**config.mk**
```make
export PLATFORM = ihp-sg13g2
export DESIGN_NAME = register_file_rename
export DESIGN_NICKNAME = d
export VERILOG_FILES = /design/src/rtl/register_file_rename_pkg.sv /design/src/rtl/register_file_rename_read_port.sv /design/src/rtl/register_file_rename.sv
export SDC_FILE = /design/constraint.sdc
export NUM_CORES = 2
export LEC_CHECK = 0
export BUFFER_PORTS_ARGS = -buffer_cell sg13g2_buf_2
export CORE_MARGIN = 22
export CORE_UTILIZATION = 55
export CTS_CLUSTER_SIZE = 8
export DETAILED_ROUTE_END_ITERATION = 6
export PLACE_DENSITY = 0.74
export SLEW_MARGIN = 15
export SYNTH_ARGS = -nofsm -noshare
export SYNTH_HDL_FRONTEND = slang
export SYNTH_SLANG_ARGS = --single-unit
```
**constraint.sdc**
```tcl
create_clock -name clk -period 1.88 [get_ports clk]
set_input_delay 0.376 -clock clk [delete_from_list [all_inputs] [get_ports clk]]
set_output_delay 0.376 -clock clk [all_outputs]
set_load 0.01 [all_outputs]
```
**src/rtl/register_file_rename_pkg.sv**
```systemverilog
// Shared constants for the rename register file and the reorder buffer.
// Word width, register index width, ROB tag width and the reserved
// NULL_TAG (tag 0 = no in-flight producer) all live here so the
// register file and the ROB always agree on field sizes.
package register_file_rename_pkg;

    localparam int WORD_W      = 32;
    localparam int REG_INDEX_W = 5;
    localparam int REG_COUNT   = 32;
    localparam int ROB_TAG_W   = 4;

    typedef logic [WORD_W-1:0]      word_t;
    typedef logic [REG_INDEX_W-1:0] reg_index_t;
    typedef logic [ROB_TAG_W-1:0]   rob_tag_t;

    localparam rob_tag_t   NULL_TAG       = '0;
    localparam word_t      ZERO_WORD      = '0;
    localparam reg_index_t ZERO_REG_INDEX = '0;

    // True when a register index names a real, writable register (not x0)
    function automatic logic is_writable_reg(input reg_index_t idx);
        return idx != ZERO_REG_INDEX;
    endfunction

endpackage

```
**src/rtl/register_file_rename_read_port.sv**
```systemverilog
// rf_read_port: one decoder source-operand port of the rename register file.
// Returns the stored value/tag of the selected register, with x0 forced to
// zero / NULL_TAG. When REGFILE_COMMIT_BYPASS_EN is defined, a commit
// landing on the selected register in the same cycle (and still owning its
// tag) is forwarded so the decoder sees the committed value immediately.
module rf_read_port
    import register_file_rename_pkg::*;
(
    input  logic [REG_INDEX_W-1:0] rs_index,
    input  logic [WORD_W-1:0]      stored_value,
    input  logic [ROB_TAG_W-1:0]   stored_tag,
    input  logic                   commit_valid,
    input  logic [REG_INDEX_W-1:0] commit_target,
    input  logic [ROB_TAG_W-1:0]   commit_tag,
    input  logic [WORD_W-1:0]      commit_data,
    output logic [WORD_W-1:0]      value,
    output logic [ROB_TAG_W-1:0]   tag
);

`ifdef REGFILE_COMMIT_BYPASS_EN
    logic bypass_hit;

    // A commit to this register forwards only if it is still the live producer
    always_comb begin
        bypass_hit = commit_valid
                  && is_writable_reg(rs_index)
                  && (commit_target == rs_index)
                  && (stored_tag == commit_tag);
    end

    // Select forwarded commit result, x0 constant, or stored state
    always_comb begin
        value = stored_value;
        tag   = stored_tag;
        if (!is_writable_reg(rs_index)) begin
            value = ZERO_WORD;
            tag   = NULL_TAG;
        end else if (bypass_hit) begin
            value = commit_data;
            tag   = NULL_TAG;
        end
    end
`else
    logic unused_bypass_inputs;

    // Commit inputs are only consumed by the bypass build
    assign unused_bypass_inputs = ^{commit_valid, commit_target, commit_tag, commit_data};

    // Select x0 constant or stored state
    always_comb begin
        value = stored_value;
        tag   = stored_tag;
        if (!is_writable_reg(rs_index)) begin
            value = ZERO_WORD;
            tag   = NULL_TAG;
        end
    end
`endif

endmodule

```
**src/rtl/register_file_rename.sv**
```systemverilog
// register_file_rename: architectural register file with per-register
// rename tags, between the decoder and the reorder buffer.
//  - Issue tags the destination with the new ROB entry.
//  - Commit always writes the value; it clears the tag only if the tag
//    still names the committing entry (a newer producer keeps ownership).
//  - Rollback drops every tag but keeps committed values.
// Widths come from register_file_rename_pkg (ROB_TAG_W, REG_COUNT).
// Optional macro REGFILE_COMMIT_BYPASS_EN forwards same-cycle commits to
// the read ports (see rf_read_port).
module register_file_rename
    import register_file_rename_pkg::*;
(
    input  logic                   clk,
    input  logic                   rst,
    input  logic                   rollback_in,

    input  logic [REG_INDEX_W-1:0] dec_rs1_in,
    input  logic [REG_INDEX_W-1:0] dec_rs2_in,
    output logic [WORD_W-1:0]      dec_Vj_out,
    output logic [ROB_TAG_W-1:0]   dec_Qj_out,
    output logic [WORD_W-1:0]      dec_Vk_out,
    output logic [ROB_TAG_W-1:0]   dec_Qk_out,

    input  logic                   dec_issue_in,
    input  logic [REG_INDEX_W-1:0] dec_rd_in,
    input  logic [ROB_TAG_W-1:0]   dec_rd_tag_in,

    input  logic                   commit_rf_signal_in,
    input  logic [ROB_TAG_W-1:0]   commit_tag_in,
    input  logic [WORD_W-1:0]      commit_data_in,
    input  logic [REG_INDEX_W-1:0] commit_target_in
);

    logic [WORD_W-1:0]    value_q [REG_COUNT];
    logic [ROB_TAG_W-1:0] tag_q   [REG_COUNT];

    logic issue_en;
    logic commit_en;
    logic commit_owns_tag;

    // Decode which updates take effect this cycle
    always_comb begin
        issue_en        = dec_issue_in && is_writable_reg(dec_rd_in) && !rollback_in;
        commit_en       = commit_rf_signal_in && is_writable_reg(commit_target_in);
        commit_owns_tag = commit_en && (tag_q[commit_target_in] == commit_tag_in);
    end

    // Value storage: cleared on reset, written only by commit, untouched by rollback
    always_ff @(posedge clk) begin
        if (rst) begin
            for (int i = 0; i < REG_COUNT; i++) begin
                value_q[i] <= ZERO_WORD;
            end
        end else if (commit_en) begin
            value_q[commit_target_in] <= commit_data_in;
        end
    end

    // Tag storage: rollback clears all, commit releases its own tag, issue claims (issue wins)
    always_ff @(posedge clk) begin
        if (rst) begin
            for (int i = 0; i < REG_COUNT; i++) begin
                tag_q[i] <= NULL_TAG;
            end
        end else if (rollback_in) begin
            for (int i = 0; i < REG_COUNT; i++) begin
                tag_q[i] <= NULL_TAG;
            end
        end else begin
            if (commit_owns_tag) begin
                tag_q[commit_target_in] <= NULL_TAG;
            end
            if (issue_en) begin
                tag_q[dec_rd_in] <= dec_rd_tag_in;
            end
        end
    end

    rf_read_port u_read_rs1 (
        .rs_index      (dec_rs1_in),
        .stored_value  (value_q[dec_rs1_in]),
        .stored_tag    (tag_q[dec_rs1_in]),
        .commit_valid  (commit_rf_signal_in),
        .commit_target (commit_target_in),
        .commit_tag    (commit_tag_in),
        .commit_data   (commit_data_in),
        .value         (dec_Vj_out),
        .tag           (dec_Qj_out)
    );

    rf_read_port u_read_rs2 (
        .rs_index      (dec_rs2_in),
        .stored_value  (value_q[dec_rs2_in]),
        .stored_tag    (tag_q[dec_rs2_in]),
        .commit_valid  (commit_rf_signal_in),
        .commit_target (commit_target_in),
        .commit_tag    (commit_tag_in),
        .commit_data   (commit_data_in),
        .value         (dec_Vk_out),
        .tag           (dec_Qk_out)
    );

endmodule

```
==> results.sh <==
export IMPL_outcome="complete, but fails checks"
export IMPL_violations="fanout limit, setup timing"
export IMPL_grt_antenna_before_repair=4
export IMPL_ys_types=40
export IMPL_reg2reg_from="tag_q[13][0]"
export IMPL_fp_dieW_um=517
export IMPL_worst_slack_ps=-134
export IMPL_grt_use_total_pct=16.2
export IMPL_syn_avg_cell_area_sq_um=17.5
export IMPL_synthSimpleGateAreaFrac_pct=17.9
export IMPL_port_buffers=136
export IMPL_synth_area_sq_um=123000
export IMPL_ir_drop_uv=38400
export IMPL_synth_compound_area_share_pct=12.3
export IMPL_syn_to_final_growth_pct=33.2
export IMPL_finalClockSkew_ps=12.3
export IMPL_grt_setup_unrepaired="true"
export IMPL_fin_nets=9340
export IMPL_cts_buffer_depth=4
export IMPL_vias=65377
export IMPL_cts_root_buf="buf_16"
export IMPL_setup_tns_ps=-3700
export IMPL_drt_initial_drc_count=6544
export IMPL_crit_path_start_kind="input pin"
export IMPL_setup_viol=94
export IMPL_gp_congestion=0.559
export IMPL_vias_per_cell=7.04
export IMPL_grt_pass1_wl_um=498000
export IMPL_synth_cells=7029
export IMPL_synth_warnings=1
export IMPL_startpoint="dec_rs2_in[0]"
export IMPL_die_h_um=517
export IMPL_clkTransAtPathRegs_ps=20
export IMPL_pre_cts_slack_ps=-532
export IMPL_ant_nets=0
export IMPL_cts_tree="built"
export IMPL_fillers=8528
export IMPL_slew_violations=0
export IMPL_wl_metal4_um=39800
export IMPL_p_switching_w=0.0105
export IMPL_core_sq_um=224000
export IMPL_drc=0
export IMPL_drv_fanout=1
export IMPL_fmax_ghz=0.496
export IMPL_required_ps=1500
export IMPL_synthMuxAreaShare_pct=18.5
export IMPL_antennaDiodeCount=0
export IMPL_r2r_setup_slack_ps=40
export IMPL_drt_wl_total_um=361000
export IMPL_final_min_clock_period_ps=2010
export IMPL_drt_pass1_iterations=5
export IMPL_post_dp_hpwl_um=259000
export IMPL_num_rows=125
export IMPL_top_layer="Metal5"
export IMPL_worstSetupEndpointType="output pin"
export IMPL_synthFlopType="dfrbpq_1"
export IMPL_crit_end="dec_Vk_out[24]"
export IMPL_cts_buffers=189
export IMPL_finalHoldViolCount=0
export IMPL_clock_sinks=1116
export IMPL_routedWlPerCell_um=38.8
export IMPL_power_density_nw_per_um2=375
export IMPL_taps=0
export IMPL_hp_class="input pin to register"
export IMPL_seqCellArea_sq_um=54800
export IMPL_synth_comb_area_leader="multiplexers"
export IMPL_post_route_period_util_pct=107
export IMPL_pin_count=137
export IMPL_leakage_nw=5360
export IMPL_die_area_sq_um=268000
export IMPL_pwr_share_comb_pct=9.2
export IMPL_crit_fanout=7
export IMPL_r2r_end="tag_q[1][0]"
export IMPL_arrival_ps=1640
export IMPL_routed_wl_metal3_um=150000
export IMPL_p_seq_share_pct=52.7
export IMPL_ys_seq_elements=1116
export IMPL_crit_type="input pin to output pin"
export IMPL_pwr_share_clk_pct=38.0
export IMPL_worstSkewPairLatency_ps=430
export IMPL_multi_input_area_sq_um=60700
export IMPL_worst_pin_slew_ps=434
export IMPL_htree_levels=5
export IMPL_start_util_pct=55.1
export IMPL_overflow=0
export IMPL_grt_pass1_vias=60485
export IMPL_seq_area_frac_synth_pct=44.4
export IMPL_slew_headroom_pct=82.7
export IMPL_synth_xor_area_share_pct=0.0236
export IMPL_cap_violations=0
export IMPL_switching_share_pct=17.0
export IMPL_wl_metal2_um=169000
export IMPL_p_int_w=0.0511
export IMPL_grt_max_degree=17
export IMPL_reg2regPathDepth=12
export IMPL_drive_gt1_share_pct=16.0
-- layout make-up --
class,count,area share [%]
tie,1116,4.93
clock inverter,1,0.00663
multi-input combinational,4956,37.0
inverter,95,0.337
timing repair buffer,1801,18.8
clock buffer,201,5.55
sequential,1116,33.4
-- power by group through the flow --
stage          clock [W]  combinational (W)  sequential, W
2_1_floorplan          0            0.00301         0.0327
3_3_place_gp           0            0.00463         0.0327
3_5_place_dp           0            0.00467         0.0327
4_1_cts           0.0232            0.00521         0.0325
5_1_grt           0.0241            0.00587         0.0325
6_report          0.0234            0.00567         0.0325
-- per-stage QoR --
stage               utilization, %  std cells  cell area, sq um  hold WS, ps  total power (W)
global placement              65.5       8889            146000          296           0.0373
floorplan                        -       8144            131000          285           0.0357
CTS                           72.0       9190            161000         33.3           0.0609
global route                  73.4       9286            164000         44.6           0.0625
detailed placement            65.5       8889            146000          302           0.0374
finish                        73.4       9286            164000          152           0.0616
-- cell usage after synthesis, types with 2 or more instances --
| cell type | count | share of area [%] |
|---|---|---|
| and2_2 | 3 | 0.026 |
| nor2b_1 | 23 | 0.17 |
| o21ai_1 | 1169 | 8.6 |
| nand3b_1 | 4 | 0.041 |
| nand4_1 | 7 | 0.062 |
| a21oi_1 | 78 | 0.57 |
| and4_1 | 32 | 0.38 |
| nand3_1 | 149 | 1.1 |
| buf_8 | 46 | 0.88 |
| mux4_1 | 456 | 14 |
| buf_2 | 294 | 2.2 |
| buf_16 | 8 | 0.29 |
| or2_1 | 21 | 0.15 |
| and3_1 | 6 | 0.062 |
| a22oi_1 | 72 | 0.63 |
| buf_4 | 11 | 0.13 |
| nor3_1 | 10 | 0.074 |
| nor2_1 | 157 | 0.92 |
| nor4_1 | 8 | 0.071 |
| dfrbpq_1 | 1116 | 44 |
| and3_2 | 2 | 0.021 |
| inv_1 | 94 | 0.42 |
| a221oi_1 | 207 | 2.4 |
| nand2b_1 | 1016 | 7.5 |
| and2_1 | 32 | 0.24 |
| a21o_1 | 6 | 0.062 |
| or3_1 | 3 | 0.031 |
| mux2_1 | 302 | 4.4 |
| or4_1 | 6 | 0.071 |
| nand2_1 | 1180 | 6.9 |
| buf_1 | 502 | 3.0 |
-- layout by cell type, fill, tap and decap left out, types with 53 or more instances in the layout --
| cell | n |
|---|---|
| nand2_1 | 1173 |
| o21ai_1 | 1169 |
| tiehi | 1116 |
| dfrbpq_1 | 1019 |
| nand2b_1 | 1015 |
| buf_1 | 765 |
| buf_16 | 473 |
| mux4_1 | 456 |
| buf_8 | 389 |
| mux2_1 | 298 |
| buf_2 | 298 |
| a221oi_1 | 207 |
| nand3_1 | 149 |
| nor2_1 | 105 |
| dfrbpq_2 | 97 |
| inv_1 | 87 |
| buf_4 | 77 |
| a22oi_1 | 72 |
| nor2_2 | 53 |
-- registers in the layout, indices dropped and copies added (netlist names) --
name	flops
value_q	992
tag_q	124
-- worst min path at each step --
stage                            start         endpoint  cells past startpoint  slack [ps]
floorplan              value_q[16][14]  value_q[16][14]                      2         290
global placement        value_q[24][9]   value_q[24][9]                      2         300
detailed placement     value_q[20][17]  value_q[20][17]                      2         300
CTS                 commit_data_in[14]  value_q[30][14]                      3          30
global route        commit_data_in[17]  value_q[20][17]                      3          40
finish              commit_data_in[17]  value_q[31][17]                      3         150
-- cell families (layout without fill, tap and decap cells) --
family | after synthesis | after routing
compound gates | 1533 | 1533
buf+inv | 956 | 2098
other cells | 1 | 1116
xor+xnor | 2 | 2
flops | 1116 | 1116
simple gates | 2663 | 2663
mux | 758 | 758
-- routing by layer --
metal,track usage [%],up-vias
Metal1,-,29427
Metal2,39.2,30975
Metal3,25.0,4796
Metal4,2.32,179
Metal5,0.0253,-
-- repair_timing --
item | 4_1_cts | 5_1_grt
resized for setup | 523 | 278
cloned | 0 | 0
hold buffers | 0 | 0
setup buffers | 134 | 128
pin swaps | 152 | 181
endpoints found under the setup margin | 73 | 185
-- critical path, cell delays in order --
cell and delay [ps]:
buf_16 70, buf_8 80, buf_16 70, buf_1 140
mux4_1 260, a221oi_1 160, inv_1 60, a221oi_1 130
nor2_2 150, buf_2 120
(Power assumes the default switching activity.)
